`src/rtl/pong_pkg.sv`:
```
// rtl/pong_pkg.sv - shared Pong geometry constants and paddle FSM state type
package pong_pkg;

    localparam int SCREEN_H = 480;
    localparam int SCREEN_W = 640;
    localparam int PADDLE_H = 120;
    localparam int PADDLE_W = 10;
    localparam int Y_W      = 10;

    typedef enum logic [1:0] {
        IDLE    = 2'd0,
        MOVE_DN = 2'd1,
        MOVE_UP = 2'd2
    } paddle_st_t;

endpackage

```
`src/rtl/paddle_ctrl_if.sv`:
```
// rtl/paddle_ctrl_if.sv - paddle controller button/ball inputs and position outputs
interface paddle_ctrl_if #(
    parameter int NUM_PADDLES = 2,
    parameter int Y_W         = pong_pkg::Y_W
);

    logic [NUM_PADDLES-1:0]     btn_dn_n;
    logic [NUM_PADDLES-1:0]     btn_up_n;
    logic [NUM_PADDLES-1:0]     auto_en;
    logic [Y_W-1:0]             ball_y;
    logic [NUM_PADDLES*Y_W-1:0] paddle_y;
    logic                       tick;

    modport master (
        output btn_dn_n,
        output btn_up_n,
        output auto_en,
        output ball_y,
        input  paddle_y,
        input  tick
    );

    modport slave (
        input  btn_dn_n,
        input  btn_up_n,
        input  auto_en,
        input  ball_y,
        output paddle_y,
        output tick
    );

endinterface

```
`src/rtl/paddle_channel.sv`:
```
// rtl/paddle_channel.sv - one paddle: button sync, move FSM, acceleration, clamp, auto-track
module paddle_channel
    import pong_pkg::*;
#(
    parameter int Y_W         = 10,
    parameter int Y_MAX       = 360,
    parameter int HALF_H      = 60,
    parameter int Y_INIT      = 180,
    parameter int ACCEL_TICKS = 32,
    parameter int MAX_STEP    = 4,
    parameter int AUTO_STEP   = 2
) (
    input  logic           clk,
    input  logic           reset,
    input  logic           tick_i,
    input  logic           btn_dn_n_i,
    input  logic           btn_up_n_i,
    input  logic           auto_en_i,
    input  logic [Y_W-1:0] ball_y_i,
    output logic [Y_W-1:0] paddle_y_o
);

    localparam int W1  = Y_W + 1;
    localparam int S_W = (MAX_STEP > 1) ? $clog2(MAX_STEP + 1) : 1;
    localparam int H_W = $clog2(ACCEL_TICKS + 1);

    localparam logic [Y_W-1:0] Y_MAX_Y   = Y_W'(Y_MAX);
    localparam logic [W1-1:0]  Y_MAX_X   = W1'(Y_MAX);
    localparam logic [Y_W-1:0] HALF_Y    = Y_W'(HALF_H);
    localparam logic [Y_W-1:0] AUTO_Y    = Y_W'(AUTO_STEP);
    localparam logic [S_W-1:0] MAX_S     = S_W'(MAX_STEP);
    localparam logic [H_W:0]   ACCEL_H   = (H_W + 1)'(ACCEL_TICKS);
    localparam logic [S_W-1:0] STEP_ONE  = S_W'(1);

    logic [1:0]     dn_sync_q, up_sync_q;
    logic           auto_prev_q;
    paddle_st_t     state_q, state_d;
    logic [S_W-1:0] step_q, step_d;
    logic [H_W-1:0] hold_q, hold_d;
    logic [Y_W-1:0] y_q, y_d;

    logic dn_req, up_req, auto_edge;

    assign dn_req    = ~dn_sync_q[1];
    assign up_req    = ~up_sync_q[1];
    assign auto_edge = auto_en_i ^ auto_prev_q;

    // two-flop synchronisers for the asynchronous buttons, idle high; auto_en history for edge detect
    always_ff @(posedge clk or negedge reset) begin
        if (!reset) begin
            dn_sync_q   <= 2'b11;
            up_sync_q   <= 2'b11;
            auto_prev_q <= 1'b0;
        end else begin
            dn_sync_q   <= {dn_sync_q[0], btn_dn_n_i};
            up_sync_q   <= {up_sync_q[0], btn_up_n_i};
            auto_prev_q <= auto_en_i;
        end
    end

    // FSM state register
    always_ff @(posedge clk or negedge reset) begin
        if (!reset) begin
            state_q <= IDLE;
        end else begin
            state_q <= state_d;
        end
    end

    // next state: auto mode or a mode change parks the FSM; otherwise buttons decide on tick
    always_comb begin
        state_d = state_q;
        if (auto_edge || auto_en_i) begin
            state_d = IDLE;
        end else if (tick_i) begin
            if (dn_req && !up_req) begin
                state_d = MOVE_DN;
            end else if (up_req && !dn_req) begin
                state_d = MOVE_UP;
            end else begin
                state_d = IDLE;
            end
        end
    end

    // position, step and hold-counter updates for manual and auto-track movement
    always_comb begin
        logic [S_W-1:0] step_eff;
        logic [H_W-1:0] hold_eff;
        logic [H_W:0]   hold_inc;
        logic [W1-1:0]  dn_sum;
        logic [Y_W-1:0] target;
        logic [Y_W-1:0] diff;

        step_d   = step_q;
        hold_d   = hold_q;
        y_d      = y_q;
        step_eff = step_q;
        hold_eff = hold_q;
        hold_inc = '0;
        dn_sum   = '0;
        target   = '0;
        diff     = '0;

        if (auto_edge) begin
            step_d = STEP_ONE;
            hold_d = '0;
        end

        if (auto_en_i) begin
            if (tick_i) begin
                // ball centre aligned to paddle centre, kept on screen
                target = (ball_y_i < HALF_Y) ? '0 : ball_y_i - HALF_Y;
                if (target > Y_MAX_Y) begin
                    target = Y_MAX_Y;
                end
                if (target >= y_q) begin
                    diff = target - y_q;
                    y_d  = (diff <= AUTO_Y) ? target : y_q + AUTO_Y;
                end else begin
                    diff = y_q - target;
                    y_d  = (diff <= AUTO_Y) ? target : y_q - AUTO_Y;
                end
            end
        end else if (!auto_edge && tick_i) begin
            if (state_d == IDLE) begin
                step_d = STEP_ONE;
                hold_d = '0;
            end else begin
                if (state_d != state_q) begin
                    step_eff = STEP_ONE;
                    hold_eff = '0;
                end
                if (state_d == MOVE_DN) begin
                    dn_sum = {1'b0, y_q} + W1'(step_eff);
                    y_d    = (dn_sum > Y_MAX_X) ? Y_MAX_Y : dn_sum[Y_W-1:0];
                end else begin
                    y_d = (y_q >= Y_W'(step_eff)) ? y_q - Y_W'(step_eff) : '0;
                end
                // clamped moves still count toward acceleration
                hold_inc = {1'b0, hold_eff} + 1'b1;
                step_d   = step_eff;
                if (hold_inc >= ACCEL_H) begin
                    if (step_eff < MAX_S) begin
                        step_d = step_eff + 1'b1;
                        hold_d = '0;
                    end else begin
                        hold_d = H_W'(ACCEL_TICKS);
                    end
                end else begin
                    hold_d = hold_inc[H_W-1:0];
                end
            end
        end
    end

    // datapath registers
    always_ff @(posedge clk or negedge reset) begin
        if (!reset) begin
            step_q <= STEP_ONE;
            hold_q <= '0;
            y_q    <= Y_W'(Y_INIT);
        end else begin
            step_q <= step_d;
            hold_q <= hold_d;
            y_q    <= y_d;
        end
    end

    assign paddle_y_o = y_q;

endmodule

```
`src/rtl/paddle_ctrl.sv`:
```
// rtl/paddle_ctrl.sv - movement-tick prescaler and per-channel paddle instances
module paddle_ctrl
    import pong_pkg::*;
#(
    parameter int NUM_PADDLES = 2,
    parameter int Y_W         = pong_pkg::Y_W,
    parameter int SCREEN_H    = pong_pkg::SCREEN_H,
    parameter int PADDLE_H    = pong_pkg::PADDLE_H,
    parameter int Y_INIT      = 180,
    parameter int TICK_DIV    = 125000,
    parameter int ACCEL_TICKS = 32,
    parameter int MAX_STEP    = 4,
    parameter int AUTO_STEP   = 2
) (
    input  logic         clk,
    input  logic         reset,
    paddle_ctrl_if.slave bus
);

    localparam int Y_MAX = SCREEN_H - PADDLE_H;
    localparam int CNT_W = (TICK_DIV > 1) ? $clog2(TICK_DIV) : 1;
    localparam logic [CNT_W-1:0] CNT_LAST = CNT_W'(TICK_DIV - 1);

    logic [CNT_W-1:0]           cnt_q, cnt_d;
    logic                       tick_w;
    logic [NUM_PADDLES*Y_W-1:0] y_pack;

    assign tick_w = (cnt_q == CNT_LAST);

    // prescaler wraps after the tick cycle
    always_comb begin
        cnt_d = tick_w ? '0 : cnt_q + 1'b1;
    end

    // prescaler register
    always_ff @(posedge clk or negedge reset) begin
        if (!reset) begin
            cnt_q <= '0;
        end else begin
            cnt_q <= cnt_d;
        end
    end

    for (genvar k = 0; k < NUM_PADDLES; k++) begin : g_ch
        paddle_channel #(
            .Y_W        (Y_W),
            .Y_MAX      (Y_MAX),
            .HALF_H     (PADDLE_H / 2),
            .Y_INIT     (Y_INIT),
            .ACCEL_TICKS(ACCEL_TICKS),
            .MAX_STEP   (MAX_STEP),
            .AUTO_STEP  (AUTO_STEP)
        ) u_ch (
            .clk       (clk),
            .reset     (reset),
            .tick_i    (tick_w),
            .btn_dn_n_i(bus.btn_dn_n[k]),
            .btn_up_n_i(bus.btn_up_n[k]),
            .auto_en_i (bus.auto_en[k]),
            .ball_y_i  (bus.ball_y),
            .paddle_y_o(y_pack[k*Y_W +: Y_W])
        );
    end

    assign bus.paddle_y = y_pack;
    assign bus.tick     = tick_w;

endmodule

```
`src/flat_wrapper.sv`:
```
// flat-port wrapper written by rule: the top's interface ports become plain ports
module paddle_ctrl_flat import pong_pkg::*;
#(
    parameter int NUM_PADDLES = 2,
    parameter int Y_W         = pong_pkg::Y_W,
    parameter int SCREEN_H    = pong_pkg::SCREEN_H,
    parameter int PADDLE_H    = pong_pkg::PADDLE_H,
    parameter int Y_INIT      = 180,
    parameter int TICK_DIV    = 125000,
    parameter int ACCEL_TICKS = 32,
    parameter int MAX_STEP    = 4,
    parameter int AUTO_STEP   = 2
)
  (clk, reset, bus_btn_dn_n, bus_btn_up_n, bus_auto_en, bus_ball_y, bus_paddle_y, bus_tick);
  paddle_ctrl_if #(.NUM_PADDLES(NUM_PADDLES), .Y_W(Y_W)) bus_i ();
  input  logic clk;
  input  logic reset;
  input wire logic [$bits(bus_i.btn_dn_n)-1:0] bus_btn_dn_n;
  input wire logic [$bits(bus_i.btn_up_n)-1:0] bus_btn_up_n;
  input wire logic [$bits(bus_i.auto_en)-1:0] bus_auto_en;
  input wire logic [$bits(bus_i.ball_y)-1:0] bus_ball_y;
  output wire logic [$bits(bus_i.paddle_y)-1:0] bus_paddle_y;
  output wire logic [$bits(bus_i.tick)-1:0] bus_tick;
  assign bus_i.btn_dn_n = bus_btn_dn_n;
  assign bus_i.btn_up_n = bus_btn_up_n;
  assign bus_i.auto_en = bus_auto_en;
  assign bus_i.ball_y = bus_ball_y;
  assign bus_paddle_y = bus_i.paddle_y;
  assign bus_tick = bus_i.tick;
  paddle_ctrl #(.NUM_PADDLES(NUM_PADDLES), .Y_W(Y_W), .SCREEN_H(SCREEN_H), .PADDLE_H(PADDLE_H), .Y_INIT(Y_INIT), .TICK_DIV(TICK_DIV), .ACCEL_TICKS(ACCEL_TICKS), .MAX_STEP(MAX_STEP), .AUTO_STEP(AUTO_STEP)) u_core (.clk(clk), .reset(reset), .bus(bus_i));
endmodule
```
`config.mk`:
```
export PLATFORM = ihp-sg13g2
export DESIGN_NAME = paddle_ctrl_flat
export DESIGN_NICKNAME = d
export VERILOG_FILES = /design/src/rtl/pong_pkg.sv /design/src/rtl/paddle_ctrl_if.sv /design/src/rtl/paddle_channel.sv /design/src/rtl/paddle_ctrl.sv /design/src/flat_wrapper.sv
export SDC_FILE = /design/constraint.sdc
export NUM_CORES = 1
export LEC_CHECK = 0
export BUFFER_PORTS_ARGS = -buffer_cell sg13g2_buf_2
export CAP_MARGIN = 20
export CORE_MARGIN = 25
export CORE_UTILIZATION = 40
export CTS_CLUSTER_DIAMETER = 150
export DETAILED_ROUTE_END_ITERATION = 12
export PLACE_DENSITY_LB_ADDON = 0.05
export SLEW_MARGIN = 10
export SYNTH_ARGS = -nofsm -noshare
export SYNTH_HDL_FRONTEND = slang
export SYNTH_SLANG_ARGS = --single-unit
```
`constraint.sdc`:
```
create_clock -name clk -period 3 [get_ports clk]
set_input_delay 0.45 -clock clk [delete_from_list [all_inputs] [get_ports clk]]
set_output_delay 0.45 -clock clk [all_outputs]
set_load 0.005 [all_outputs]
```
Yosys cells after proc, flatten, opt, wreduce, memory -nomap -nowiden
Index checks and enable logic that the tools add are counted.
{"block": "op_classes", "n_div": 0, "addsub": 18, "n_eq_ne": 9, "n_reduce_logical": 16, "n_lt_le_gt_ge": 16, "shifts": 0, "n_bitwise": 6, "mux": 74, "multipliers": 0}
{"op": "10-bit 2-to-1 mux", "count": 25}
{"op": "6-bit 2-to-1 mux", "count": 20}
{"op": "3-bit 2-to-1 mux", "count": 20}
{"op": "10-bit by 2-bit less-or-equal comparator with 1-bit output, second input constant", "count": 4}
{"op": "10-bit subtractor", "count": 4}
{"op": "10-bit by 3-bit adder with 11-bit output", "count": 2}
{"op": "11-bit by 9-bit greater-than comparator with 1-bit output, second input constant", "count": 2}
{"op": "10-bit by 2-bit adder with 10-bit output, second input constant", "count": 2}
{"op": "10-bit >= comparator", "count": 2}
{"op": "10-bit by 3-bit >= comparator with 1-bit output", "count": 2}
{"op": "10-bit by 2-bit subtractor with 10-bit output, second input constant", "count": 2}
{"op": "10-bit by 3-bit subtractor with 10-bit output", "count": 2}
{"op": "17-bit by 1-bit adder with 17-bit output, second input constant", "count": 1}
{"op": "17-bit == test, second input constant", "count": 1}
{"op": "17-bit 2-to-1 mux", "count": 1}
{"op": "2-bit 2-to-1 mux", "count": 8}
{"op": "6-bit by 1-bit adder with 7-bit output, second input constant", "count": 2}
{"op": "7-bit by 6-bit >= comparator with 1-bit output, second input constant", "count": 2}
{"op": "10-bit by 9-bit greater-than comparator with 1-bit output, second input constant", "count": 1}
{"op": "10-bit by 6-bit < comparator with 1-bit output, second input constant", "count": 1}
{"op": "10-bit by 6-bit subtractor with 10-bit output, second input constant", "count": 1}
{"op": "3-bit by 1-bit adder with 3-bit output, second input constant", "count": 2}
{"op": "1-bit logical AND", "count": 6}
{"op": "3-bit < comparator, second input constant", "count": 2}
{"op": "11 further kinds", "count": 24}
{"block": "totals", "memories": 0, "mem_bits_rw": 0, "romBits": 0, "elab_cells": 154, "out_inout_bits": 21, "latch_bits": 0, "input_bits": 18, "reg_bits": 69}

Longest topological paths before layout
Gate-level depths: netlist of the first run.
{"block": "depth", "word_depth": 18, "depth_mapped": 19, "depth_no_buf": 13}

Hierarchy
Synthesis of the first run repeated with hierarchy kept, for this count alone.
{"block": "unflattened", "cells_unflattened": 1412, "area_unflattened_um2": 16611.1}
{"module": "paddle_channel at u_core.g_ch[0].u_ch", "n_inst": 1, "seq_area_each_um2": 1273.7, "area_each_um2": 7775.7, "cells_each": 678}
{"module": "paddle_channel at u_core.g_ch[1].u_ch", "n_inst": 1, "seq_area_each_um2": 1273.7, "area_each_um2": 7383.9, "cells_each": 661}
{"module": "paddle_ctrl", "n_inst": 1, "seq_area_each_um2": 832.8, "area_each_um2": 1451.5, "cells_each": 73}

Least setup slack after synthesis of the first run
Ideal clock, no wire load.
{"block": "synth_timing", "path_type": "input to register", "startpoint": "input bus_ball_y[6]", "endpoint": "register u_core.g_ch[1].u_ch.y_q[4]", "t_required_ps": 2865, "path_slack_ps": 317, "setup_time_ps": 135, "path_buffers": 3, "path_stages": 16, "arrival_ps": 2548, "cell_sequence": "buf_16 > nor4_2 > nor2b_2 > buf_4 > a221oi_1 > buf_4 > nand2_2 > o21ai_1 > nand3_1 > mux2_1 > o21ai_1 > nor4_2 > mux2_1 > a221oi_1 > a21o_1 > a22oi_1"}
{"block": "synth_via", "elab_chain_len": 12, "word_cells_on_any_way": 17, "cone_classes": "add/sub (3); order compare (5); mux (9)"}
{"element": "start, declared", "line": "flat_wrapper.sv:21", "rtl": "input wire logic [$bits(bus_i.ball_y)-1:0] bus_ball_y;"}
{"element": "10-bit by 6-bit subtractor with 10-bit output or 10-bit by 6-bit < comparator with 1-bit output (tied branches)", "line": "paddle_channel.sv:113", "rtl": "target = (ball_y_i < HALF_Y) ? '0 : ball_y_i - HALF_Y;"}
{"element": "10-bit 2-to-1 mux (*)", "line": "paddle_channel.sv:113"}
{"element": "10-bit by 9-bit greater-than comparator with 1-bit output", "line": "paddle_channel.sv:114", "rtl": "if (target > Y_MAX_Y) begin"}
{"element": "10-bit 2-to-1 mux (*)", "line": "paddle_channel.sv:114"}
{"element": "10-bit 2-to-1 mux (*)", "line": "paddle_channel.sv:111", "rtl": "if (tick_i) begin"}
{"element": "10-bit 2-to-1 mux (*)", "line": "paddle_channel.sv:110", "rtl": "if (auto_en_i) begin"}
{"element": "10-bit subtractor, on equally long branches", "line": "paddle_channel.sv:121, paddle_channel.sv:118"}
{"element": "10-bit by 2-bit less-or-equal comparator with 1-bit output, on equally long branches", "line": "paddle_channel.sv:122, paddle_channel.sv:119"}
{"element": "10-bit 2-to-1 mux, on equally long branches", "line": "paddle_channel.sv:122, paddle_channel.sv:119"}
{"element": "10-bit 2-to-1 mux (*)", "line": "paddle_channel.sv:117", "rtl": "if (target >= y_q) begin"}
{"element": "10-bit 2-to-1 mux (*)", "line": "paddle_channel.sv:111"}
{"element": "10-bit 2-to-1 mux (*)", "line": "paddle_channel.sv:110"}
{"element": "end signal, assigned", "line": "paddle_channel.sv:162", "rtl": "y_q <= Y_W'(Y_INIT);"}
{"element": "end signal, assigned", "line": "paddle_channel.sv:166", "rtl": "y_q <= y_d;"}
{"element": "end, declared", "line": "paddle_channel.sv:40", "rtl": "logic [Y_W-1:0] y_q, y_d;"}
Mark *: on every way between the ends. The rest lies on a longest branch, timed or not. The select of a mux whose other input is x is not followed.
A chain may end at the register's enable or synchronous reset.

Worst setup path after layout of the first run
{"block": "layout_timing", "startpoint": "input bus_ball_y[4]", "endpoint": "register u_core.g_ch[0].u_ch.y_q[4]"}
{"block": "layout_via", "elab_chain_len": 12, "word_cells_on_any_way": 17, "cone_classes": "add/sub (3); order compare (5); mux (9)"}
{"element": "10-bit by 6-bit subtractor with 10-bit output or 10-bit by 6-bit < comparator with 1-bit output (tied branches)", "line": "paddle_channel.sv:113"}
{"element": "10-bit 2-to-1 mux (*)", "line": "paddle_channel.sv:113"}
{"element": "10-bit by 9-bit greater-than comparator with 1-bit output", "line": "paddle_channel.sv:114"}
{"element": "10-bit 2-to-1 mux (*)", "line": "paddle_channel.sv:114"}
{"element": "10-bit 2-to-1 mux (*)", "line": "paddle_channel.sv:111"}
{"element": "10-bit 2-to-1 mux (*)", "line": "paddle_channel.sv:110"}
{"element": "10-bit subtractor, on equally long branches", "line": "paddle_channel.sv:121, paddle_channel.sv:118"}
{"element": "10-bit by 2-bit less-or-equal comparator with 1-bit output, on equally long branches", "line": "paddle_channel.sv:122, paddle_channel.sv:119"}
{"element": "10-bit 2-to-1 mux, on equally long branches", "line": "paddle_channel.sv:122, paddle_channel.sv:119"}
{"element": "10-bit 2-to-1 mux (*)", "line": "paddle_channel.sv:117"}
{"element": "10-bit 2-to-1 mux (*)", "line": "paddle_channel.sv:111"}
{"element": "10-bit 2-to-1 mux (*)", "line": "paddle_channel.sv:110"}
{"element": "end signal, assigned", "line": "paddle_channel.sv:162"}
{"element": "end signal, assigned", "line": "paddle_channel.sv:166"}
{"element": "end, declared", "line": "paddle_channel.sv:40"}
Marks and branches as above.

==> flow_summary_export.csv, run 1 <==
group,metric,value,unit
final_layout,areaGrowthSynthToFinish,8.52,%
critical_path,ff2ff_setup_slack,0.35,ns
worst_hold_path,hold_class,"register to register",
critical_path,cp_common_cell,"a221oi_1",
synthesis,synth-seq-cells,69,
global_route,grt_max_degree,17,
synthesis,synth_comb_area_leader,"simple AND/OR/NAND/NOR gates",
synthesis,ys.flop_type,"dfrbpq_1",
sta,min_period,2.74,ns
placement,io_buffers,38,
final_layout,final_common_cell,"nor2_1",
clock_network,cts_buffers,17,
power,p_per_area,175,nW/µm²
synthesis,synth-compound-area-share,25.3,%
clock_network,ctsHoldBuffers,0,
synthesis,syn_area,14300,µm²
worst_hold_path,holdPathEnd,"u_core.g_ch[0].u_ch.up_sync_q[1]",
routing,wirelength,35900,µm
sta,relSlewSlack,84.1,%
placement,dp_hpwl,29000,µm
sta,drv_fanout,1,
clock_network,ctsResizeCount,0,
critical_path,r2r_cells,13,
global_route,track_usage,8.27,%
clock_network,clockBufferDepth,2,
power,total_power,2.71,mW
final_layout,fin_util,44.4,%
status,violations,"max-fanout violations",
synthesis,synth_area_leaders,"dfrbpq_1 (24%), o21ai_1 (8.1%), a21oi_1 (7.1%)",
global_route,grt_most_used_layer,"Metal2",
floorplan,io_pins,39,
sta,worst_pin_slew,0.399,ns
synthesis,synth_top_cell_area_share,23.7,%
final_layout,drive_gt1_share,5.87,%
synthesis,ys_warn_count,1,
global_route,grt_antenna_before_repair,0,
synthesis,syn_nets,1221,
global_route,use_metal3,14.8,%
final_layout,final_area,15500,µm²
status,outcome,"finished, violations left",
global_route,overflow,0,
critical_path,r2r-end,"u_core.g_ch[0].u_ch.paddle_y_o[1]",
final_layout,nets,1303,
sta,setup-violations-final,0,
critical_path,cp.required,3.15,ns
synthesis,synthDistinctLibCells,36,
floorplan,die_w,239,µm
floorplan,dieArea,57100,µm²
synthesis,synth_mux_area_share,3.59,%
clock_network,cts_root_buffer,"buf_8",
global_route,grt_use_metal4,0,%
placement,place.gp.congestion,0.502,
floorplan,die-height,239,µm
sta,fmax,365,MHz
critical_path,worstSetupPathType,"input pin to register",
floorplan,core,34900,µm²
routing,drc,0,
power,ir_drop,7.14,mV
critical_path,critical_path.endpoint_type,"register",
placement,place_area,14700,µm²
synthesis,syn-instance-count,1203,
routing,vias,8671,
final_layout,diodes,0,
clock_network,cts_setup_buffers,0,
worst_hold_path,worstHoldPathCells,0,
worst_hold_path,hp-start,"u_core.g_ch[0].u_ch.up_sync_q[0]",
critical_path,cpMaxStageDelayCell,"nand4_1",
sta,period_share,91.4,%
power,p_leak,1250,nW
floorplan,initial_core_util,41.0,%
job,cap_viol_max_count,0,
placement,place_ws,-0.0259,ns
critical_path,cp_max_fo,7,
synthesis,synthXorXnorAreaFrac,6.31,%
sta,finalWorstSetupSlack,0.258,ns
critical_path,path_cells,"buf_2 -> nand4_1 -> and2_1 -> a221oi_1 -> buf_1 -> a21o_1 -> nand3_1 -> and4_1 -> o21ai_1 -> a21o_1 -> a22oi_1 -> a21oi_1 -> a221oi_1 -> a221oi_1",
critical_path,start_kind,"input pin",
global_route,grt_pass1_wl,56800,µm
critical_path,reg2reg_from,"u_core.cnt_q[15]",
synthesis,synthSimpleGateAreaFrac,32.7,%
sta,clock_skew,0.00602,ns
global_route,grt_pass1_vias,8801,
global_route,use_metal2,18.6,%
sta,hold_viol_final,0,
routing,wl_per_cell,27.7,µm
synthesis,yosysTopAreaCell,"dfrbpq_1",
floorplan,taps,0,
clock_network,htreeDepth,4,
synthesis,synth.avg_cell_area,11.9,µm²
clock_network,tritoncts,"done",
sta,fin_tns_setup,0,ns
floorplan,num_rows,49,
sta,final_max_slew_viol_count,0,
critical_path,crit_arrival,2.89,ns
clock_network,path_clk_slew,0.03,ns
clock_network,cts_sinks,69,
final_layout,final_cell_mix,"nor2_1 (132), buf_1 (128), o21ai_1 (127)",
sta,rsz0062_at_grt,"false",
routing,ant_nets,0,
routing,via_per_inst,6.70,
synthesis,yosysSeqAreaShare,23.7,%
critical_path,critical-path-max-stage-delay,0.28,ns
clock_network,clock_latency,0.30,ns
routing,drtPass1Iterations,5,
routing,drt_first_iter_violations,466,
==> per-stage QoR <==
step,hold WS [ns],std cells
after floorplan,0.184,1203
after CTS,0.190,1294
final,0.191,1294
after global routing,0.195,1294
after global placement,0.184,1266
after detailed placement,0.184,1266
==> report_power, final <==
part,switching (mW),internal [mW]
sequential,0.00349,1.22
clock,0.355,0.808
combinational,0.204,0.120
==> worst max path at each step <==
stage                        startpoint                                end  slack [ns]  cells past startpoint
final                     bus_ball_y[4]  u_core.g_ch[0].u_ch.paddle_y_o[4]        0.26                     14
after detailed placement  bus_ball_y[4]  u_core.g_ch[0].u_ch.paddle_y_o[4]       -0.03                     15
after CTS                 bus_ball_y[4]  u_core.g_ch[0].u_ch.paddle_y_o[4]        0.30                     15
after global placement    bus_ball_y[4]  u_core.g_ch[0].u_ch.paddle_y_o[5]        0.05                     15
after floorplan           bus_ball_y[6]  u_core.g_ch[1].u_ch.paddle_y_o[4]        0.32                     16
after global routing      bus_ball_y[4]  u_core.g_ch[0].u_ch.paddle_y_o[4]        0.06                     14
==> state kept, by name (all words and copies together), names as in the netlist <==
name / count
u_core.g_ch.u_ch.state_q: 4
u_core.g_ch.u_ch.paddle_y_o: 20
u_core.g_ch.u_ch.hold_q: 12
u_core.g_ch.u_ch.dn_sync_q: 4
u_core.cnt_q: 17
u_core.g_ch.u_ch.auto_prev_q: 2
u_core.g_ch.u_ch.step_q: 6
u_core.g_ch.u_ch.up_sync_q: 4
==> metal layers <==
metal | wire length (µm) | vias up
Metal1 | - | 4419
Metal2 | 17000 | 4058
Metal3 | 17800 | 194
Metal4 | 1090 | 0
Metal5 | 0 | -
==> synth_stat cells (3+ instances only) <==
master    number
nor2_1       132
o21ai_1      127
nand2_1      121
a21oi_1      112
buf_1         87
dfrbpq_1      69
inv_1         50
xnor2_1       47
a21o_1        46
nor3_1        45
nand3_1       44
a221oi_1      39
nand2b_1      38
and2_1        34
a22oi_1       24
mux2_1        24
or2_1         23
nor2b_1       19
nor4_1        18
nand4_1       16
xor2_1        15
buf_2         12
nand3b_1      11
buf_4         10
and3_1         9
or3_1          7
and4_1         5
nor2_2         4
nor4_2         3
==> final cells by class <==
class / instances / area (µm²)
inverter: 50 / 272
sequential: 69 / 3380
fill: 2293 / 19400
clock inverter: 11 / 59.9
timing repair buffer: 173 / 1340
multi-input combinational: 974 / 9690
clock buffer: 17 / 749
==> critical path: cells and delay by family <==
| family | cells | cell delay, ns |
|---|---|---|
| compound gates | 8 | 1.43 |
| simple gates | 4 | 0.72 |
| buf+inv | 2 | 0.29 |
==> cells by family after synthesis <==
family | count (synthesis)
AO/OA/AOI/OAI | 350
XOR/XNOR | 62
flip-flops | 69
AND/OR/NAND/NOR | 536
buffers and inverters | 160
multiplexers | 26
Note: power is estimated with default switching activity, not from simulation.
==> run 2: changes to the inputs <==
--- a/config.mk
+++ b/config.mk
@@ -5,6 +5,7 @@
 export SDC_FILE = /design/constraint.sdc
 export NUM_CORES = 1
 export LEC_CHECK = 0
+export ABC_AREA = 1
 export BUFFER_PORTS_ARGS = -buffer_cell sg13g2_buf_2
 export CAP_MARGIN = 20
 export CORE_MARGIN = 25
==> run 2 against run 1 <==
Net effect:
- the run still ends with max-fanout violations unresolved
- sequential share of layout area increased by 2.9 points
- area after synthesis decreased by 15%
- cell count decreased by 4.9%
- clock power about the same
- final area decreased by 12%
- wire length decreased by 25%
- die area decreased by 12%
- first-iteration DRC count decreased by 44%
- synthesized cell count decreased by 7.6%
- non-clock buffer count decreased by 48
- clock skew about the same
- highest routed layer unchanged
==> flow_summary_export.csv, run 2 <==
group,metric,value,unit
floorplan,dieArea,50400,µm²
synthesis,syn_area,12200,µm²
synthesis,yosysSeqAreaShare,27.7,%
final_layout,final_area,13700,µm²
synthesis,syn-instance-count,1112,
synthesis,synth_area_leaders,"dfrbpq_1 (28%), nand2_1 (15%), nor2_1 (11%)",
sta,relSlewSlack,86.3,%
synthesis,ys.flop_type,"dfrbpq_1",
global_route,grt_antenna_before_repair,0,
routing,wirelength,27000,µm
synthesis,yosysTopAreaCell,"dfrbpq_1",
clock_network,htreeDepth,4,
routing,drt_first_iter_violations,263,
critical_path,crit_arrival,2.90,ns
global_route,grt_most_used_layer,"Metal2",
status,outcome,"finished, violations left",
clock_network,clockBufferDepth,2,
final_layout,fill_cells,1979,
routing,ant_nets,0,
floorplan,die-height,225,µm
clock_network,clock_latency,0.29,ns
placement,place_area,12800,µm²
synthesis,synth_most_common_cell,"nand2_1",
power,p_leak,1020,nW
floorplan,taps,0,
sta,finalWorstSetupSlack,0.273,ns
critical_path,critical-path-top-delay-family,"simple AND/OR/NAND/NOR gates",
synthesis,ys_warn_count,1,
critical_path,cp.required,3.17,ns
placement,place_ws,-0.0729,ns
critical_path,critPathBufInv,4,
global_route,use_metal2,16.6,%
critical_path,critical-path-max-stage-delay,0.20,ns
routing,drtPass1Iterations,4,
critical_path,cp_max_fo,8,
job,cap_viol_max_count,0,
floorplan,core,29600,µm²
final_layout,drive_gt1_share,10.9,%
sta,fmax,367,MHz
placement,io_buffers,38,
global_route,grt_use_metal4,0.0428,%
clock_network,tritoncts,"done",
global_route,use_metal3,12.2,%
final_layout,final_cell_mix,"nand2_1 (257), nor2_1 (177), inv_1 (155)",
power,p_per_area,207,nW/µm²
final_layout,diodes,0,
clock_network,cts_sinks,69,
routing,vias,6944,
synthesis,synth.avg_cell_area,11.0,µm²
final_layout,multi_input_area,7670,µm²
floorplan,num_rows,45,
synthesis,synth-seq-cells,69,
final_layout,areaGrowthSynthToFinish,12.3,%
final_layout,instances_no_fill,1231,
global_route,grt_max_degree,17,
sta,setup-violations-final,0,
critical_path,start_kind,"input pin",
floorplan,die_w,225,µm
worst_hold_path,hp-start,"u_core.g_ch[0].u_ch.up_sync_q[0]",
final_layout,final_common_cell,"nand2_1",
placement,place.gp.congestion,0.465,
routing,via_per_inst,5.64,
power,total_power,2.83,mW
sta,drv_fanout,1,
status,violations,"max-fanout violations",
final_layout,nets,1240,
worst_hold_path,hold_class,"register to register",
routing,drc,0,
sta,final_max_slew_viol_count,0,
clock_network,cts_buffers,17,
critical_path,reg2reg_from,"u_core.cnt_q[7]",
sta,hold_viol_final,0,
sta,period_share,90.9,%
floorplan,io_pins,39,
sta,clock_skew,0.00585,ns
floorplan,initial_core_util,41.2,%
global_route,track_usage,7.11,%
clock_network,path_clk_slew,0.03,ns
critical_path,critical_path.endpoint_type,"register",
critical_path,cp_common_cell,"nand2_1",
global_route,grt_pass1_wl,43000,µm
sta,whs,0.195,ns
placement,dp_cells,1189,
sta,worst_pin_slew,0.342,ns
sta,rsz0062_at_grt,"true",
sta,min_period,2.73,ns
final_layout,register_area,3380,µm²
global_route,grt_pass1_vias,7140,
placement,dp_hpwl,22100,µm
synthesis,synthDistinctLibCells,31,
synthesis,synthTopCellsByCount,"nand2_1 (258), nor2_1 (178), inv_1 (144)",
global_route,overflow,0,
critical_path,ff2ff_setup_slack,0.28,ns
routing,wl_per_cell,21.9,µm
synthesis,syn_nets,1130,
critical_path,cpMaxStageDelayCell,"nand3_1",
critical_path,crit_start,"bus_ball_y[7]",
power,ir_drop,3.89,mV
synthesis,synth_top_cell_area_share,27.7,%
critical_path,worstSetupPathType,"input pin to register",
clock_network,cts_root_buffer,"buf_8",
final_layout,largest_reg_flops,20,
clock_network,ctsHoldBuffers,0,
[run 2: cell count changes in the layout (fill, tap and decap cells not counted), moves of 41 or more]
| cell | change |
|---|---|
| nor2_1 | +45 |
| inv_1 | +94 |
| nand2_1 | +136 |
| buf_1 | -47 |
| a21o_1 | -46 |
| o21ai_1 | -67 |
| a21oi_1 | -41 |
[run 2: per-layer routing]
layer	up-vias	wire [µm]	part of all wire (%)
Metal1	3783	-	-
Metal2	3096	14000	52
Metal3	65	12600	47
Metal4	0	322	1.2
Metal5	-	0	0
[run 2: kinds of logic after synthesis]
| group | Yosys count | synth area share [%] |
|---|---|---|
| xor gates and xnor gates | 71 | 8.46 |
| buffers and inverters | 185 | 9.48 |
| AOI/OAI and AO/OA | 139 | 10.5 |
| muxes | 2 | 0.298 |
| and+or+nand+nor | 646 | 43.5 |
| DFF | 69 | 27.7 |
[run 2: final timing paths]
| path | to | cells past startpoint |
|---|---|---|
| worst max-delay path | u_core.g_ch[1].u_ch.paddle_y_o[0] | 27 |
| worst min-delay path | u_core.g_ch[0].u_ch.up_sync_q[1] | 0 |
| worst max register to register | u_core.g_ch[0].u_ch.paddle_y_o[2] | 26 |
| worst min register to register | u_core.g_ch[0].u_ch.up_sync_q[1] | 0 |
| max in group asynchronous | u_core.g_ch[1].u_ch.dn_sync_q[1] | 4 |
| min in group asynchronous | u_core.g_ch[1].u_ch.paddle_y_o[2] | 1 |
[run 2: power by group]
part,internal (mW),switching (mW)
logic,0.151,0.261
clock network,0.808,0.347
registers,1.25,0.0148
[run 2: layout make-up]
type | instances | share of cell area [%]
clock buffers | 17 | 5.47
repair buffers | 125 | 7.25
flip-flops and latches | 69 | 24.7
inverters | 151 | 6.15
multi-input cells | 858 | 56.0
clock inverters | 11 | 0.437
[run 2: what timing repair did]
action / in CTS / in global routing
setup endpoints to repair: 0 / 20
setup buffers: 0 / 14
gates resized for setup: 0 / 4
[run 2: per-stage QoR]
step / utilization, % / TNS [ns]
2_1_floorplan: - / 0
3_3_place_gp: 43.2 / -0.220
3_5_place_dp: 43.2 / -0.382
4_1_cts: 45.9 / 0
5_1_grt: 46.3 / -0.0102
6_report: 46.3 / 0
==> run 3: changes to the inputs <==
==> constraint.sdc (replaced) <==
create_clock -name clk -period 3 [get_ports clk]
set_input_delay 0.15 -clock clk [delete_from_list [all_inputs] [get_ports clk]]
set_output_delay 0.15 -clock clk [all_outputs]
set_load 0.005 [all_outputs]
==> run 3 against run 2 <==
Net effect:
- final area fell by 0.62%
- die area did not move
- register-to-register slack about the same
- critical path depth grew 1
- power down 0.56%
- the run still ends with max-fanout violations unresolved
- setup slack improved by 0.0042 ns
- largest power group unchanged
- maximum frequency increased by 0.15%
- worst hold slack worse by 0.089 ns
- cell count fell by 1.5%
- critical endpoint is now u_core.g_ch[1].u_ch.paddle_y_o[3]
==> flow_summary_export.csv, run 3 (synthesized netlist as in run 2, its figures left out) <==
group,metric,value,unit
status,outcome,"finished, violations left",
status,violations,"max-fanout violations",
clock_network,cts_root_buffer,"buf_8",
floorplan,initial_core_util,41.2,%
final_layout,final_common_cell,"nand2_1",
placement,io_buffers,38,
final_layout,final_cell_mix,"nand2_1 (257), nor2_1 (176), inv_1 (155)",
global_route,grt_pass1_wl,42600,µm
global_route,grt_antenna_before_repair,0,
sta,hold_viol_final,0,
routing,ant_nets,0,
sta,clock_skew,0.00369,ns
power,ir_drop,38.3,mV
floorplan,num_rows,45,
routing,vias,6877,
critical_path,start_kind,"register",
power,p_per_area,207,nW/µm²
critical_path,cpMaxStageDelayCell,"dfrbpq_1",
final_layout,multi_input_area,7680,µm²
sta,setup-violations-final,0,
placement,place.gp.congestion,0.461,
routing,via_per_inst,5.67,
routing,drt_first_iter_violations,260,
final_layout,final_area,13600,µm²
global_route,grt_max_degree,17,
global_route,overflow,0,
final_layout,largest_reg_flops,20,
final_layout,register_area,3380,µm²
final_layout,fin_util,46.0,%
sta,period_share,90.8,%
final_layout,drive_gt1_share,11.1,%
clock_network,htreeDepth,4,
sta,fmax,367,MHz
floorplan,taps,0,
critical_path,crit_arrival,2.90,ns
power,p_leak,1030,nW
clock_network,clockBufferDepth,2,
critical_path,worstSetupPathType,"register to register",
floorplan,core,29600,µm²
clock_network,tritoncts,"done",
global_route,grt_pass1_vias,7096,
final_layout,areaGrowthSynthToFinish,11.6,%
final_layout,nets,1221,
sta,final_max_slew_viol_count,0,
routing,drtPass1Iterations,4,
job,cap_viol_max_count,0,
routing,wl_per_cell,21.7,µm
routing,wirelength,26300,µm
critical_path,cp_common_cell,"nand2_2",
global_route,track_usage,7.00,%
placement,place_area,12600,µm²
sta,drv_fanout,1,
critical_path,critical-path-max-stage-delay,0.21,ns
critical_path,cp_max_fo,6,
routing,drc,0,
final_layout,diodes,0,
sta,min_period,2.72,ns
sta,relSlewSlack,88.5,%
floorplan,dieArea,50400,µm²
clock_network,path_clk_slew,0.03,ns
clock_network,cts_buffers,17,
clock_network,cts_sinks,69,
final_layout,fill_cells,1958,
floorplan,die-height,225,µm
floorplan,io_pins,39,
critical_path,critical_path.endpoint_type,"register",
sta,worst_pin_slew,0.287,ns
power,total_power,2.82,mW
clock_network,clock_latency,0.29,ns
floorplan,die_w,225,µm
critical_path,cp.required,3.18,ns
placement,dp_hpwl,21700,µm
sta,fin_tns_setup,0,ns
worst_hold_path,hold_class,"input pin to async pin",
[run 3: changes by cell type in the layout (fill, tap and decap cells not counted), sizes merged]
cell and change:
dlygate4sd3 +5, buf -24
[run 3: worst paths after layout]
check	endpoint	slack (ns)	from	cells after the start
max reg2reg	u_core.g_ch[1].u_ch.paddle_y_o[3]	0.28	u_core.cnt_q[1]	28
min	u_core.g_ch[0].u_ch.dn_sync_q[1]	0.11	reset	1
max	u_core.g_ch[1].u_ch.paddle_y_o[3]	0.28	u_core.cnt_q[1]	28
min in group clk	u_core.g_ch[1].u_ch.state_q[1]	0.17	bus_auto_en[1]	4
max in group asynchronous	u_core.cnt_q[10]	2.12	reset	4
min reg2reg	u_core.g_ch[0].u_ch.up_sync_q[1]	0.19	u_core.g_ch[0].u_ch.up_sync_q[0]	0
[run 3: where the power goes]
part | switching [mW] | internal [mW] | total (mW)
registers | 0.0143 | 1.25 | 1.27
logic | 0.255 | 0.147 | 0.403
clock network | 0.340 | 0.808 | 1.15
[run 3: worst max-delay path, delay by kind of cell, from the launching register on]
| kind | cells | cell delay, ns |
|---|---|---|
| flops | 1 | 0.21 |
| buf+inv | 3 | 0.30 |
| simple gates | 24 | 1.93 |
| compound gates | 1 | 0.17 |
[run 3: cell type report]
cell class	instances	share of cell area [%]
timing repair buffer	106	6.55
sequential	69	24.8
inverter	151	6.19
multi-input combinational	858	56.5
clock inverter	11	0.440
clock buffer	17	5.51
[run 3: what timing repair did]
| item | in CTS | in global routing |
|---|---|---|
| gates resized for setup | 0 | 8 |
| setup endpoints to repair | 1 | 18 |
| hold buffers | 5 | 0 |
| endpoints found under the hold margin | 5 | 0 |
| setup buffers | 1 | 13 |
| pin swaps | 1 | 6 |
[run 3: metal layers]
metal | wire (µm) | global-route usage [%] | share of wire, % | vias up
Metal5 | 0 | 0 | 0 | -
Metal4 | 360 | 0 | 1.4 | 0
Metal3 | 12300 | 12.2 | 47 | 65
Metal2 | 13600 | 16.2 | 52 | 3068
Metal1 | - | - | - | 3744
[run 3: through the flow]
step	hold WS (ns)	std cells	worst slack (ns)
global placement	0.185	1165	-0.0232
floorplan	0.182	1112	0.680
detailed placement	0.184	1165	-0.00978
global route	0.0973	1212	-0.0280
CTS	0.0926	1199	0.126
finish	0.105	1212	0.277
